## src/rtl/lsu_ctrl_if.sv

```systemverilog
// Memory-side bus of the load/store controller.
// Build option: none (bus shape is the same with or without LSU_TIMEOUT_EN).
// Signals: mem_req/mem_we/mem_addr/mem_be/mem_wdata are driven by the LSU,
//          mem_ack/mem_rdata are returned by the data memory.
// Modports: master = LSU side, slave = memory side.
interface lsu_ctrl_if #(
    parameter int unsigned AW = 32
) ();
    logic          mem_req;
    logic          mem_we;
    logic [AW-1:0] mem_addr;
    logic [3:0]    mem_be;
    logic [31:0]   mem_wdata;
    logic          mem_ack;
    logic [31:0]   mem_rdata;

    modport master (
        output mem_req, mem_we, mem_addr, mem_be, mem_wdata,
        input  mem_ack, mem_rdata
    );

    modport slave (
        input  mem_req, mem_we, mem_addr, mem_be, mem_wdata,
        output mem_ack, mem_rdata
    );
endinterface

```

## src/rtl/lsu_ctrl.sv

```systemverilog
// Load/store sequencing controller between the core and a variable-latency
// data memory. Issues one req/ack transaction per access and stalls the core
// until it completes. It also places store data on the byte lanes and
// sign/zero-extends load data.
// Optional macro LSU_TIMEOUT_EN: aborts a request after TIMEOUT cycles without
// ack and flags bus_err_o. Without the macro, REQ waits forever and bus_err_o = 0.
// Ports:
//   clk, rst        clock, asynchronous active-high reset
//   rd_en_i/wr_en_i load/store request (level, held while stalled)
//   funct3_i        access size/sign
//   addr_i          byte address
//   wdata_i         store data
//   stall_o         combinational core freeze
//   ld_data_o       extended load result (valid in DONE)
//   misalign_err_o  combinational illegal/misaligned flag in IDLE
//   bus_err_o       timeout abort pulse in DONE
//   mem             memory bus (lsu_ctrl_if.master)
module lsu_ctrl #(
    parameter int unsigned AW      = 32,
    parameter int unsigned TIMEOUT = 16
) (
    input  logic              clk,
    input  logic              rst,
    input  logic              rd_en_i,
    input  logic              wr_en_i,
    input  logic [2:0]        funct3_i,
    input  logic [AW-1:0]     addr_i,
    input  logic [31:0]       wdata_i,
    output logic              stall_o,
    output logic [31:0]       ld_data_o,
    output logic              misalign_err_o,
    output logic              bus_err_o,
    lsu_ctrl_if.master        mem
);
    localparam int unsigned CNT_W = 8;

    if (TIMEOUT < 1 || TIMEOUT > 255) begin : g_timeout_range
        $error("lsu_ctrl: TIMEOUT must be within 1..255");
    end

    typedef enum logic [1:0] {S_IDLE, S_REQ, S_DONE} state_e;

    state_e        state_q, state_d;
    logic          req_q, req_d;
    logic          we_q, we_d;
    logic [AW-1:0] maddr_q, maddr_d;
    logic [3:0]    be_q, be_d;
    logic [31:0]   mwdata_q, mwdata_d;
    logic [1:0]    off_q, off_d;
    logic [2:0]    f3_q, f3_d;
    logic [31:0]   ld_q, ld_d;

    logic          access, bad_f3, misaligned;
    logic [3:0]    lane_be;
    logic [31:0]   lane_wdata, ld_shift, ld_ext;

    // Request decode: store wins when both enables are high.
    always_comb begin
        access     = rd_en_i | wr_en_i;
        bad_f3     = wr_en_i ? (funct3_i[2] || funct3_i[1:0] == 2'b11)
                             : (funct3_i[1:0] == 2'b11 || funct3_i == 3'b110);
        misaligned = (funct3_i[1:0] == 2'b01 && addr_i[0]) ||
                     (funct3_i[1:0] == 2'b10 && addr_i[1:0] != 2'b00);
    end

    // Store lane placement; loads always read the full word.
    always_comb begin
        lane_be    = 4'hF;
        lane_wdata = '0;
        if (wr_en_i) begin
            unique case (funct3_i[1:0])
                2'b00: begin
                    lane_be    = 4'b0001 << addr_i[1:0];
                    lane_wdata = {4{wdata_i[7:0]}};
                end
                2'b01: begin
                    lane_be    = 4'b0011 << addr_i[1:0];
                    lane_wdata = {2{wdata_i[15:0]}};
                end
                default: begin
                    lane_be    = 4'hF;
                    lane_wdata = wdata_i;
                end
            endcase
        end
    end

    // Load alignment and extension, using offset/funct3 captured at issue.
    always_comb begin
        ld_shift = mem.mem_rdata >> {off_q, 3'b000};
        unique case (f3_q)
            3'b000:  ld_ext = {{24{ld_shift[7]}}, ld_shift[7:0]};
            3'b001:  ld_ext = {{16{ld_shift[15]}}, ld_shift[15:0]};
            3'b100:  ld_ext = {24'd0, ld_shift[7:0]};
            3'b101:  ld_ext = {16'd0, ld_shift[15:0]};
            default: ld_ext = ld_shift;
        endcase
    end

`ifdef LSU_TIMEOUT_EN
    localparam logic [CNT_W-1:0] TO_LAST = CNT_W'(TIMEOUT - 1);
    logic [CNT_W-1:0] cnt_q, cnt_d;
    logic             bus_err_q, bus_err_d;
`endif

    // Next-state and combinational outputs.
    always_comb begin
        state_d        = state_q;
        req_d          = 1'b0;
        we_d           = we_q;
        maddr_d        = maddr_q;
        be_d           = be_q;
        mwdata_d       = mwdata_q;
        off_d          = off_q;
        f3_d           = f3_q;
        ld_d           = ld_q;
        stall_o        = 1'b0;
        misalign_err_o = 1'b0;
`ifdef LSU_TIMEOUT_EN
        cnt_d          = cnt_q;
        bus_err_d      = 1'b0;
`endif
        unique case (state_q)
            S_IDLE: begin
                if (access) begin
                    if (bad_f3 || misaligned) begin
                        misalign_err_o = 1'b1;
                    end else begin
                        stall_o  = 1'b1;
                        state_d  = S_REQ;
                        req_d    = 1'b1;
                        we_d     = wr_en_i;
                        maddr_d  = {addr_i[AW-1:2], 2'b00};
                        be_d     = lane_be;
                        mwdata_d = lane_wdata;
                        off_d    = addr_i[1:0];
                        f3_d     = funct3_i;
`ifdef LSU_TIMEOUT_EN
                        cnt_d    = '0;
`endif
                    end
                end
            end
            S_REQ: begin
                stall_o = 1'b1;
                if (mem.mem_ack) begin
                    state_d = S_DONE;
                    ld_d    = we_q ? 32'd0 : ld_ext;
`ifdef LSU_TIMEOUT_EN
                end else if (cnt_q == TO_LAST) begin
                    state_d   = S_DONE;
                    ld_d      = '0;
                    bus_err_d = 1'b1;
                end else begin
                    cnt_d = cnt_q + CNT_W'(1);
                    req_d = 1'b1;
                end
`else
                end else begin
                    req_d = 1'b1;
                end
`endif
            end
            S_DONE: begin
                state_d = S_IDLE;
            end
            default: begin
                state_d = S_IDLE;
            end
        endcase
        // Reset must silence the combinational outputs immediately.
        if (rst) begin
            stall_o        = 1'b0;
            misalign_err_o = 1'b0;
        end
    end

    // State and registered outputs.
    always_ff @(posedge clk or posedge rst) begin
        if (rst) begin
            state_q  <= S_IDLE;
            req_q    <= 1'b0;
            we_q     <= 1'b0;
            maddr_q  <= '0;
            be_q     <= '0;
            mwdata_q <= '0;
            off_q    <= '0;
            f3_q     <= '0;
            ld_q     <= '0;
        end else begin
            state_q  <= state_d;
            req_q    <= req_d;
            we_q     <= we_d;
            maddr_q  <= maddr_d;
            be_q     <= be_d;
            mwdata_q <= mwdata_d;
            off_q    <= off_d;
            f3_q     <= f3_d;
            ld_q     <= ld_d;
        end
    end

`ifdef LSU_TIMEOUT_EN
    // Request watchdog.
    always_ff @(posedge clk or posedge rst) begin
        if (rst) begin
            cnt_q     <= '0;
            bus_err_q <= 1'b0;
        end else begin
            cnt_q     <= cnt_d;
            bus_err_q <= bus_err_d;
        end
    end
    assign bus_err_o = bus_err_q;
`else
    assign bus_err_o = 1'b0;
`endif

    assign ld_data_o     = ld_q;
    assign mem.mem_req   = req_q;
    assign mem.mem_we    = we_q;
    assign mem.mem_addr  = maddr_q;
    assign mem.mem_be    = be_q;
    assign mem.mem_wdata = mwdata_q;
endmodule

```

## src/flat_wrapper.sv

```systemverilog
// flat-port wrapper written by rule: the top's interface ports become plain ports
module lsu_ctrl_flat 
#(
    parameter int unsigned AW      = 32,
    parameter int unsigned TIMEOUT = 16
)
  (clk, rst, rd_en_i, wr_en_i, funct3_i, addr_i, wdata_i, stall_o, ld_data_o, misalign_err_o, bus_err_o, mem_mem_req, mem_mem_we, mem_mem_addr, mem_mem_be, mem_mem_wdata, mem_mem_ack, mem_mem_rdata);
  lsu_ctrl_if #(.AW(AW)) mem_i ();
  input  logic clk;
  input  logic rst;
  input  logic rd_en_i;
  input  logic wr_en_i;
  input  logic [2:0] funct3_i;
  input  logic [AW-1:0] addr_i;
  input  logic [31:0] wdata_i;
  output logic stall_o;
  output logic [31:0] ld_data_o;
  output logic misalign_err_o;
  output logic bus_err_o;
  output wire logic [$bits(mem_i.mem_req)-1:0] mem_mem_req;
  output wire logic [$bits(mem_i.mem_we)-1:0] mem_mem_we;
  output wire logic [$bits(mem_i.mem_addr)-1:0] mem_mem_addr;
  output wire logic [$bits(mem_i.mem_be)-1:0] mem_mem_be;
  output wire logic [$bits(mem_i.mem_wdata)-1:0] mem_mem_wdata;
  input wire logic [$bits(mem_i.mem_ack)-1:0] mem_mem_ack;
  input wire logic [$bits(mem_i.mem_rdata)-1:0] mem_mem_rdata;
  assign mem_mem_req = mem_i.mem_req;
  assign mem_mem_we = mem_i.mem_we;
  assign mem_mem_addr = mem_i.mem_addr;
  assign mem_mem_be = mem_i.mem_be;
  assign mem_mem_wdata = mem_i.mem_wdata;
  assign mem_i.mem_ack = mem_mem_ack;
  assign mem_i.mem_rdata = mem_mem_rdata;
  lsu_ctrl #(.AW(AW), .TIMEOUT(TIMEOUT)) u_core (.clk(clk), .rst(rst), .rd_en_i(rd_en_i), .wr_en_i(wr_en_i), .funct3_i(funct3_i), .addr_i(addr_i), .wdata_i(wdata_i), .stall_o(stall_o), .ld_data_o(ld_data_o), .misalign_err_o(misalign_err_o), .bus_err_o(bus_err_o), .mem(mem_i));
endmodule
```

## config.mk

```make
export PLATFORM = asap7
export DESIGN_NAME = lsu_ctrl_flat
export DESIGN_NICKNAME = d
export VERILOG_FILES = /design/src/rtl/lsu_ctrl_if.sv /design/src/rtl/lsu_ctrl.sv /design/src/flat_wrapper.sv
export SDC_FILE = /design/constraint.sdc
export NUM_CORES = 1
export LEC_CHECK = 0
export BUFFER_PORTS_ARGS = -buffer_cell BUFx2_ASAP7_75t_R
export CORE_UTILIZATION = 57
export CORNER = BC
export CTS_CLUSTER_SIZE = 24
export DETAILED_ROUTE_END_ITERATION = 10
export PLACE_DENSITY = 0.9
export SLEW_MARGIN = 20
export SYNTH_ARGS = -nofsm -noshare
export SYNTH_HDL_FRONTEND = slang
export SYNTH_SLANG_ARGS = --single-unit
export TNS_END_PERCENT = 5
```

## constraint.sdc

```tcl
# times in ps, capacitances in fF
create_clock -name clk -period 1360 [get_ports clk]
set_input_delay 408 -clock clk [delete_from_list [all_inputs] [get_ports clk]]
set_output_delay 408 -clock clk [all_outputs]
set_load 2 [all_outputs]
```

## Word-level counts from Yosys, hierarchy flattened

Cells that the tools add are included.

| cells by class | value |
|---|---|
| equal/unequal tests | 11 |
| shifts and indexed selects | 3 |
| multiplexer cells | 21 |
| bitwise operators | 2 |
| reduce and logical (&&, ||, !) cells | 13 |

Operators with widths:

| cell | count |
|---|---|
| $pmux W32 S4 | 1 |
| $mux W32 | 2 |
| $pmux W32 S2 | 1 |
| $shr A32 B5 Y32 | 1 |
| $eq A3 B3 Y1 const B | 3 |
| $mux W1 | 9 |
| $pmux W4 S2 | 1 |
| $mux W2 | 3 |
| $reduce_and A3 Y1 | 2 |
| $eq A2 B1 Y1 const B | 2 |
| $eq A2 B2 Y1 const B | 2 |
| $logic_not A2 Y1 | 2 |
| $logic_or A1 B1 Y1 | 4 |
| $mux W4 | 1 |
| $ne A2 B2 Y1 const B | 2 |
| $pmux W1 S2 | 2 |
| $pmux W2 S2 | 1 |
| $shl A1 B2 Y4 const A | 1 |
| $shl A2 B2 Y4 const A | 1 |
| $eq A3 B1 Y1 const B | 1 |
| $logic_not A3 Y1 | 1 |
| $logic_and A1 B1 Y1 | 2 |
| $ne A2 B1 Y1 const B | 1 |
| $reduce_and A2 Y1 | 1 |
| other kinds (3) | 3 |

| word-level totals | value |
|---|---|
| register bits | 107 |
| word-level logic and storage cells | 59 |

## Depth between registers and ports, before layout

Gate-level depths: netlist (run 1).

| depth | value |
|---|---|
| depth after elaboration | 8 |
| gate-level depth with buffers | 8 |

## Worst setup path before layout (run 1)

Ideal clock, no wire load.

| timing path | value |
|---|---|
| path kind | input-to-output |
| start point | input port rst |
| end point | output port stall_o |
| arrival | 717.3 ps |
| required time | 952.0 ps |
| setup slack | 234.7 ps |
| cell stages on the path | 2 |
| buffers on the path | 0 |
| cell sequence | INVx1 -> OA211x2 |

| on the way | value |
|---|---|
| longest elaborated chain between the ends | 1 |

RTL lines:

| element | RTL line | RTL |
|---|---|---|
| start, declared | flat_wrapper.sv:10 | `input logic rst;` |
| $mux W1 | lsu_ctrl.sv:172 | `if (rst) begin` |
| end, declared | flat_wrapper.sv:16 | `output logic stall_o;` |

No other way between the ends.

## Worst setup path in the final report (run 1)

| timing path | value |
|---|---|
| start point | input port funct3_i[0] |
| end point | output port stall_o |

| on the way | value |
|---|---|
| longest elaborated chain between the ends | 8 |
| elaborated cells between the ends (all ways) | 15 |
| classes of those cells | 4 x eq/ne; 5 x mux; 6 x reduce/logical |

RTL lines:

| element | RTL line | RTL |
|---|---|---|
| start, declared | flat_wrapper.sv:13 | `input logic [2:0] funct3_i;` |
| $eq A3 B3 Y1 (tied with other cells) | lsu_ctrl.sv:61 | `: (funct3_i[1:0] == 2'b11 \|\| funct3_i == 3'b110);` |
| $logic_or A1 B1 Y1 (tied with other cells) | lsu_ctrl.sv:61 |  |
| $mux W1 or $logic_or A1 B1 Y1 (tied branches) | lsu_ctrl.sv:60, lsu_ctrl.sv:62 |  |
| $logic_or A1 B1 Y1 (*) | lsu_ctrl.sv:126 | `if (bad_f3 \|\| misaligned) begin` |
| $mux W1 (*) | lsu_ctrl.sv:126 |  |
| $mux W1 (*) | lsu_ctrl.sv:125 | `if (access) begin` |
| $pmux W1 S2 (*) | lsu_ctrl.sv:123 | `unique case (state_q)` |
| $mux W1 (*) | lsu_ctrl.sv:172 |  |

Every way passes the cells marked *; elsewhere a longest branch is shown, timed or not.

==> results by group, run 1 <==
Status
  • Outcome: complete, no violations

Critical path
  • Crit. End Element: output pin
  • CP startpoint kind: input pin
  • CP Cell Sequence: BUFx2, AO221x1, NAND2x1, AND2x2, OA211x2, BUFx2
  • Max FO, Critical Path: 65
  • Worst EP required: approximately 950 ps
  • CP top delay family: compound AO/OA/AOI/OAI gates
  • Kind of critical path: input pin to output pin
  • Worst path bufs/invs: 2
  • Slowest cell on crit path: AND2x2
  • Crit path top cell by count: BUFx2
  • Crit path DAT: 642 ps
  • Delay of the slowest cell on the worst path: 71 ps

Detailed routing
  • Drt pass-1 iters: 4
  • M4 wire len: 301 um
  • M3 wire len: roughly 900 um
  • WL/cell: 1.96 um
  • Routed Antenna Nets: 0
  • 1st-iter DRT viols: 265
  • Drc violations: 0
  • Routed wire length: 1930 um
  • Wl on M2: 589 um
  • Via count: roughly 6800
  • Vias/cell: 6.88

Pwr
  • Leak: 47.0 nW
  • Maximum vdd drop: 992 uV
  • Power per Cell Area: roughly 4600 nW/um2

Finish
  • Diode count: 0
  • Layout Nets: 994
  • Final Util: approximately 72%
  • Final instance count without filler cells: 983
  • Area grow syn2layout: 24.5%
  • Layout cell share with drive strength beyond 1: 38.7%
  • Fill count: about 760

Clock tree
  • Root buf cell: BUFx4
  • CTS Buf Count: 9
  • Resized Gates After CTS: 0
  • Clock buffer depth: 2
  • Hold buffers post-CTS: 0
  • Postcts setup bufs: 0
  • Clock Pin Slew Worst Setup and Hold Paths: 21 ps
  • CTS sink count: 107
  • CTS H-tree depth: 3
  • Worst skew pair latency: 49 ps
  • CTS tree: built

Logic synthesis
  • Seq/Total Area, Yosys: between 40% and 50%
  • Warning count from the yosys run: 1
  • Syn Area/Cell: 0.137 um2
  • Yosys cell types: 34
  • Cells after Synth: 609
  • Register bit total from synthesis: 107
  • Mapped cell area: 83.2 um2

Hold path
  • Min-Delay Path Class: register to register

STA
  • Final hold slack: 38.4 ps
  • Max Transition Viols Final: 0
  • Tmin final: 1050 ps
  • Max Clk Rate: 952 MHz
  • Total Neg Setup Slack: 0 ps
  • Clock skew: between 2 and 3 ps
  • Final Hold Viols: 0
  • Unrepaired setup endpoints after global routing: no
  • Worst Max-Slew Pin Slew: 201 ps
  • Setup violations, final: 0
  • Max-slew headroom: 37.1%
  • Period Utilization, post-route: 77.2%
  • Final worst slack: 310 ps

Run
  • Max cap viols: 0

Placement
  • IO Port Bufs: 205
  • Post-DP HPWL: 1470 um
  • Routability-driven placement congestion ratio: 0.571
  • Placed cells: 967
  • Post-Place Setup Slack: around 310 ps

Die
  • Die area: 198 um2
  • Ports: ~210
  • Initial Util: 58.1%
  • Die Ht: 14.1 um
  • Die extent in x: 14.1 um
  • Cell row count: 44
  • Core ar.: 143 um2

Global routing
  • Largest net degree at the start of global routing: 66
  • Gr ovfl total: 0
  • GRT Total Usage: 11.9%
  • First-pass GRT wire length: between 3000 and 4000 um
  • Vias in the first global route: 6243
[state kept, by name, summed over array words and instances (netlist names)]
name	flops
u_core.mem.mem_we	1
u_core.mem.mem_be	4
u_core.mem.mem_req	1
u_core.ld_data_o	32
u_core.off_q	2
u_core.f3_q	3
u_core.mem.mem_wdata	32
u_core.state_q	2
u_core.mem.mem_addr	30
[cell families (layout without fill, tap and decap cells)]
logic type,after synthesis,count (layout),share of synthesized area (%)
simple gates,87,87,9.47
flops,107,107,48.8
buf+inv,184,362,12.0
other cells,2,110,0.105
compound gates,229,229,29.7
[stage by stage]
stage	instance area [um2]	power [W]
CTS	104	0.000475
floorplan	87.9	0.000349
detailed placement	102	0.000410
global placement	102	0.000407
global route	104	0.000490
finish	104	0.000474
[cell usage after synthesis, drive strengths merged]
master | n | area (um2)
AO221 | 17 | 2.61
AO32 | 31 | 3.62
AO211 | 1 | 0.233
DFFASRHQN | 107 | 40.6
AND3 | 7 | 0.612
TIEHI | 1 | 0.0437
NOR2 | 2 | 0.175
NAND2 | 23 | 2.13
OR3 | 8 | 0.700
AO22 | 1 | 0.131
AOI22 | 4 | 0.583
AND2 | 27 | 2.42
INV | 138 | 6.08
OAI21 | 1 | 0.117
OR5 | 1 | 0.117
OA21 | 45 | 4.59
AND4 | 1 | 0.102
OAI22 | 9 | 1.31
OR4 | 1 | 0.102
OR2 | 16 | 1.40
BUF | 46 | 3.86
TIELO | 1 | 0.0437
AO21 | 85 | 7.44
AND5 | 1 | 0.117
AOI21 | 16 | 1.87
OA211 | 19 | 2.22
[power by group]
part           internal [W]  switching [W]
sequential         0.000161      0.0000192
clock             0.0000289      0.0000378
combinational      0.000113       0.000114
[area by class of cell]
type | count | area (um2) | area share [%]
tap | 88 | 2.57 | 2.48
tie | 110 | 4.81 | 4.64
multi-input combinational | 316 | 32.6 | 31.5
timing repair buffer | 208 | 15.2 | 14.7
sequential | 107 | 40.6 | 39.2
clock buffer | 13 | 1.53 | 1.48
inverter | 138 | 6.09 | 5.88
clock inverter | 3 | 0.233 | 0.225
[per-layer routing]
metal	track usage (%)	up-vias	part of all wire (%)
M6	0	0	0
M5	5.66	0	7.1
M4	4.23	137	16
M7	0	-	0
M3	22.6	645	47
M1	-	2480	-
M2	26.6	3499	31
[worst paths after layout]
path | end | startpoint | depth (start not counted) | slack (ps)
max | stall_o | funct3_i[0] | 6 | 310
min | u_core.mem.mem_be[0] | u_core.mem.mem_be[0] | 1 | 38
max reg2reg | u_core.ld_data_o[15] | u_core.off_q[1] | 5 | 1070
min reg2reg | u_core.mem.mem_be[0] | u_core.mem.mem_be[0] | 1 | 38
max in group asynchronous | u_core.ld_data_o[10] | rst | 3 | 899
min in group asynchronous | u_core.mem.mem_addr[27] | rst | 2 | 373
[layout by cell type, fill, tap and decap left out, drive strengths merged]
master	instances
AND2	27
AND3	7
AND4	1
AND5	1
AO21	85
AO211	1
AO22	1
AO221	17
AO32	31
AOI21	16
AOI22	4
BUF	221
DFFASRHQN	107
INV	141
NAND2	23
NOR2	2
OA21	45
OA211	19
OAI21	1
OAI22	9
OR2	16
OR3	8
OR4	1
OR5	1
TIEHI	107
TIELO	3
Note: power is estimated with default switching activity, not from simulation.
==> inputs of run 2 (changes only) <==
ABC_AREA = 1   (was default)
CORE_UTILIZATION = 54   (was 57)
PLACE_DENSITY = 0.84   (was 0.9)
clock period = 1055 ps   (was 1360 ps; I/O delays follow)
==> results by group, run 2 <==
Logic synthesis
  • Synth cell count leaders: OAI21x1 (186), INVx1 (147), DFFASRHQNx1 (107)
  • Main synth FF type: DFFASRHQNx1
  • Most common cell in the netlist: OAI21x1
  • Share of the synthesized area in the top cell type: 41.6% (-7.2 points)
  • Yosys cell types: 26 (-24%)
  • Asr flop ratio synth: 100% (unchanged)
  • Cells after Synth: 739 (+21%)
  • Mapped cell area: 97.6 um2 (+17%)
  • Warning count from the yosys run: 1 (unchanged)
  • Synth area leaders: DFFASRHQNx1 (42%), OAI21x1 (22%), INVx1 (6.6%)
  • Register bit total from synthesis: 107 (unchanged)
  • Area leader, netlist: DFFASRHQNx1
  • Syn Area/Cell: 0.132 um2 (-3.3%)
  • Seq/Total Area, Yosys: 41.6% (-7.2 points)

Die
  • Ports: 209 (unchanged)
  • Die area: 238 um2 (+20%)
  • Die Ht: 15.4 um (+9.7%)
  • Initial Util: 55.1% (-3.1 points)
  • Die extent in x: 15.4 um (+9.7%)
  • Cell row count: 49 (+11%)
  • Core ar.: 177 um2 (+24%)

Detailed routing
  • Routed wire length: 2160 um (+12%)
  • Routed Antenna Nets: 0 (unchanged)
  • WL/cell: 1.93 um (-1.7%)
  • Drt pass-1 iters: 4 (unchanged)
  • 1st-iter DRT viols: 220 (-17%)
  • Via count: 7449 (+10%)
  • Drc violations: 0 (unchanged)
  • Vias/cell: 6.67 (-3.0%)

Clock tree
  • CTS H-tree depth: 3 (unchanged)
  • Hold buffers post-CTS: 0 (unchanged)
  • Postcts setup bufs: 0 (unchanged)
  • Clock Pin Slew Worst Setup and Hold Paths: 24 ps (+4 ps)
  • CTS tree: built
  • Root buf cell: BUFx4
  • CTS Buf Count: 9 (unchanged)
  • CTS sink count: 107 (unchanged)
  • Worst skew pair latency: 52 ps (+3 ps)
  • Clock buffer depth: 2 (unchanged)
  • Resized Gates After CTS: 0 (unchanged)

STA
  • Setup violations, final: 0 (unchanged)
  • Worst Max-Slew Pin Slew: 235 ps (+34.3 ps)
  • Total Neg Setup Slack: 0 ps (unchanged)
  • Period Utilization, post-route: 77.5%
  • Clock skew: 5.01 ps (+2.23 ps)
  • Max Transition Viols Final: 0 (unchanged)
  • Max Clk Rate: 1220 MHz
  • Final Hold Viols: 0 (unchanged)
  • Tmin final: just over 800 ps
  • Max-slew headroom: 26.4% (-11 points)
  • Unrepaired setup endpoints after global routing: no

Run
  • Max cap viols: 0 (unchanged)

Finish
  • Most common cell after layout, fill and taps aside: BUFx2
  • Layout cell share with drive strength beyond 1: 25.8% (-13 points)
  • Register area: 40.6 um2 (unchanged)
  • Fill count: 974 (+28%)
  • Diode count: 0 (unchanged)
  • Multi-input logic area: 44.3 um2 (+36%)
  • Commonest cells after routing, fill and taps aside: BUFx2 (205), OAI21x1 (186), INVx1 (146), DFFASRHQNx1 (107), TIEHIx1 (107)
  • Area grow syn2layout: 20.1%
  • Layout Nets: 1118 (+12%)

Critical path
  • CP top delay family: buffers and inverters
  • Worst setup startpoint: wr_en_i
  • Delay of the slowest cell on the worst path: 56 ps (-15 ps)
  • Crit Reg-Reg Endpoint: u_core.ld_data_o[28]
  • Reg2reg setup slack: 691 ps (-380 ps)
  • Slowest cell on crit path: BUFx2
  • Crit path DAT: 501 ps (-141 ps)
  • R2R depth: 8 (+3)
  • Kind of critical path: input pin to output pin
  • Critical Path End: stall_o
  • CP Cell Sequence: BUFx2, INVx3, OA21x2, INVx2, AOI21x1, OAI21x1, AOI21x1, BUFx2
  • Reg2reg start: u_core.off_q[0]
  • Worst EP required: 739 ps (-213 ps)
  • Max FO, Critical Path: 33 (-49%)
  • Crit. End Element: output pin
  • CP startpoint kind: input pin
  • Worst path bufs/invs: 4 (+2)
  • CP Depth: 8 (+2)

Global routing
  • Largest net degree at the start of global routing: 73 (+11%)
  • Vias in the first global route: 6897 (+10%)
  • Gr ovfl total: 0 (unchanged)
  • First-pass GRT wire length: 3450 um (+14%)
  • GRT Total Usage: 11.1% (-0.86 points)

Pwr
  • Power per Cell Area: 5790 nW/um2 (+27%)
  • Leak: 49.6 nW (+5.5%)
  • Pwr Total: 0.000678 W (+43%)
  • Maximum vdd drop: 1610 uV (+62%)

Status
  • Outcome: complete, no violations

Placement
  • IO Port Bufs: 205 (unchanged)
  • Routability-driven placement congestion ratio: 0.579 (+1.3%)
  • Post-DP HPWL: 1640 um (+12%)

Hold path
  • Min-Delay Path Class: register to register
## run 2: cell types whose count changed in the layout (fill, tap and decap cells not counted), moves of 20 or more
cell	previous run	this run
OAI21x1	1	186
OA21x2	45	11
NOR2x1	2	35
NAND2x1	21	53
AO32x1	31	0
AO21x1	85	65
## run 2: per-layer routing
metal	global-route usage (%)	wire, um	vias to the layer above
M4	4.24	264	137
M5	4.86	137	2
M7	0	0	-
M6	0	0	0
M1	-	-	2786
M2	24.3	721	3970
M3	21.2	1040	554
## run 2: per-stage QoR
step	utilization [%]	instances	worst slack [ps]	hold WS, ps	cell area (um2)
final	66.1	1117	237	39.6	117
after detailed placement	64.8	1101	242	39.1	115
after global routing	66.1	1117	233	40.9	117
after floorplan	-	847	133	37.9	102
after CTS	66.1	1117	242	39.7	117
after global placement	64.8	1101	247	39.0	115
## run 2: area by class of cell
class	count	area share (%)
Sequential cell	107	34.6
Clock buffer	11	1.13
Inverter	153	5.89
Timing Repair Buffer	210	13.2
Tap cell	98	2.44
Multi-Input combinational cell	423	37.8
Tie cell	110	4.11
Clock inverter	5	0.772
## run 2: logic make-up after synthesis
kind of cell | count (synthesis) | synth area share, %
simple gates | 123 | 11.2
compound gates | 300 | 34.1
buf+inv | 207 | 13.0
flops | 107 | 41.6
other cells | 2 | 0.0897
## run 2: where the power goes
part	switching [W]	leakage (nW)	total, W	internal [W]
registers	0.0000276	11.8	0.000230	0.000203
logic	0.000217	36.3	0.000356	0.000139
clock network	0.0000565	1.45	0.0000915	0.0000351
total	0.000301	49.6	0.000678	0.000377
## run 2: worst min-delay path by stage
stage,start,to,depth (start not counted)
6_report,u_core.ld_data_o[4],u_core.ld_data_o[4],1
5_1_grt,u_core.ld_data_o[2],u_core.ld_data_o[2],1
4_1_cts,u_core.ld_data_o[7],u_core.ld_data_o[7],1
3_5_place_dp,u_core.ld_data_o[6],u_core.ld_data_o[6],1
3_3_place_gp,u_core.ld_data_o[0],u_core.ld_data_o[0],1
2_1_floorplan,u_core.ld_data_o[0],u_core.ld_data_o[0],1
==> inputs of run 3 (changes only) <==
ABC_AREA = 0   (was 1)
CORE_UTILIZATION = 53   (was 54)
PLACE_DENSITY = 0.85   (was 0.84)
clock period = 820 ps   (was 1055 ps; I/O delays follow)
==> results by group, run 3 (synthesis results as in run 1) <==
Status
  • Outcome: complete, no violations

Critical path
  • Delay of the slowest cell on the worst path: 41 ps (-15 ps)
  • Kind of critical path: input pin to output pin
  • Worst EP required: 574 ps (-165 ps)
  • Crit path DAT: 392 ps (-110 ps)
  • Slowest cell on crit path: BUFx2
  • CP Cell Sequence: BUFx2, AO221x1, NAND2x1, AND2x2, OA211x2, BUFx2
  • Crit path top cell by count: BUFx2
  • CP startpoint kind: input pin
  • Crit. End Element: output pin
  • Max FO, Critical Path: 30 (-9.1%)

STA
  • Period Utilization, post-route: ~78%
  • Max Transition Viols Final: 0 (unchanged)
  • Total Neg Setup Slack: 0 ps (unchanged)
  • Unrepaired setup endpoints after global routing: no
  • Final Hold Viols: 0 (unchanged)
  • Clock skew: 3.46 ps (-1.55 ps)
  • Tmin final: between 600 and 700 ps
  • Final hold slack: 38.7 ps (-0.942 ps)
  • Max-slew headroom: 43.7% (+17 points)
  • Max Clk Rate: between 1500 and 2000 MHz
  • Setup violations, final: 0 (unchanged)
  • Worst Max-Slew Pin Slew: 180 ps (-55.3 ps)

Placement
  • Post-DP HPWL: 1470 um (-10%)
  • Routability-driven placement congestion ratio: 0.587 (+1.5%)
  • IO Port Bufs: 205 (unchanged)
  • Instance area at placement: 102 um2 (-11%)

Detailed routing
  • Routed wire length: 1980 um (-8.3%)
  • Wl on M2: 640 um (-11%)
  • 1st-iter DRT viols: 310 (+41%)
  • M3 wire len: 908 um (-12%)
  • Vias/cell: 6.75 (+1.2%)
  • Drt pass-1 iters: 4 (unchanged)
  • WL/cell: 2.00 um (+3.7%)
  • Via count: 6658 (-11%)
  • M4 wire len: 301 um (+14%)
  • Drc violations: 0 (unchanged)
  • Routed Antenna Nets: 0 (unchanged)

Global routing
  • Gr ovfl total: 0 (unchanged)
  • GRT Total Usage: 11.4% (+0.39 points)
  • Largest net degree at the start of global routing: 65 (-11%)
  • Vias in the first global route: 6274 (-9.0%)
  • First-pass GRT wire length: 3100 um (-10%)

Finish
  • Commonest cells after routing, fill and taps aside: BUFx2 (205), INVx1 (135), DFFASRHQNx1 (107), TIEHIx1 (107), AO21x1 (85)
  • Layout cell share with drive strength beyond 1: 38.7% (+13 points)
  • Area grow syn2layout: 25.0%
  • Layout Nets: 995 (-11%)
  • Fin area: 104 um2 (-11%)
  • Diode count: 0 (unchanged)
  • Register area: 40.6 um2 (unchanged)
  • Multi-input logic area: 32.6 um2 (-26%)
  • Fill count: 853 (-12%)
  • Most common cell after layout, fill and taps aside: BUFx2

Die
  • Die Ht: 14.5 um (-5.9%)
  • Cell row count: 46 (-6.1%)
  • Die extent in x: 14.5 um (-5.9%)
  • Core ar.: 155 um2 (-13%)
  • Die area: 211 um2 (-11%)
  • Initial Util: 53.7% (-1.4 points)
  • Ports: 209 (unchanged)

Clock tree
  • CTS tree: built
  • Clock buffer depth: 2 (unchanged)
  • Postcts setup bufs: 0 (unchanged)
  • Hold buffers post-CTS: 0 (unchanged)
  • CTS sink count: 107 (unchanged)
  • Resized Gates After CTS: 0 (unchanged)
  • Root buf cell: BUFx4
  • Worst skew pair latency: 50 ps (-2 ps)
  • Clock Pin Slew Worst Setup and Hold Paths: 21 ps (-3 ps)
  • CTS Buf Count: 9 (unchanged)
  • CTS H-tree depth: 3 (unchanged)

Pwr
  • Leak: 47.3 nW (-4.5%)
  • Maximum vdd drop: 1720 uV (+7.1%)
  • Power per Cell Area: 7670 nW/um2 (+32%)

Hold path
  • Min-Delay Path Class: register to register

Run
  • Max cap viols: 0 (unchanged)
run 3: cell types whose count changed in the layout (fill, tap and decap cells not counted), moves of 9 or more:
cell     previous run  this run
OAI21x1           186         1
OA21x2             11        45
NOR2x1             35         2
NAND2x1            53        21
AO32x1              0        31
AO21x1             65        85
OA211x2             0        19
OR2x2               0        16
AND2x2             15        26
INVx1             146       135
AO221x2             0         9
run 3: report_power, final:
part           internal, W  switching, W
Clock            0.0000581     0.0000645
Combinational     0.000188      0.000189
Sequential        0.000267     0.0000315
Total             0.000513      0.000285
run 3: final cells by class:
type	instances	area share (%)
sequential	107	39.0
multi-input combinational	316	31.3
timing repair buffer	209	14.7
inverter	138	5.86
tie	110	4.63
tap	92	2.58
clock buffer	13	1.72
clock inverter	2	0.168
run 3: per-layer routing:
| layer | up-vias | GRT usage, % |
|---|---|---|
| M2 | 3468 | 25.4 |
| M4 | 127 | 4.56 |
| M5 | 4 | 5.09 |
| M7 | - | 0 |
| M3 | 578 | 21.6 |
| M6 | 0 | 0 |
| M1 | 2481 | - |
run 3: worst paths after layout:
check	from	to	slack (ps)	depth (start not counted)
max	funct3_i[0]	stall_o	182	6
min	u_core.mem.mem_be[2]	u_core.mem.mem_be[2]	39	1
max reg2reg	u_core.off_q[1]	u_core.ld_data_o[15]	526	4
min reg2reg	u_core.mem.mem_be[2]	u_core.mem.mem_be[2]	39	1
max in group asynchronous	rst	u_core.ld_data_o[6]	521	3
min in group asynchronous	rst	u_core.f3_q[0]	208	2
run 3: metrics by stage:
step | total power, W | setup slack, ps | std cells | utilization (%)
after CTS | 0.000800 | 186 | 987 | 67.1
after detailed placement | 0.000681 | 186 | 972 | 65.9
final | 0.000798 | 182 | 987 | 67.1
after floorplan | 0.000578 | 18.7 | 717 | -
after global routing | 0.000824 | 176 | 987 | 67.1
after global placement | 0.000676 | 186 | 972 | 65.9
run 3: worst max-delay path, delay by kind of cell:
| kind | cells | cell delay [ps] |
|---|---|---|
| buffers and inverters | 2 | 58 |
| AO/OA/AOI/OAI | 2 | 57 |
| AND/OR/NAND/NOR | 2 | 25 |
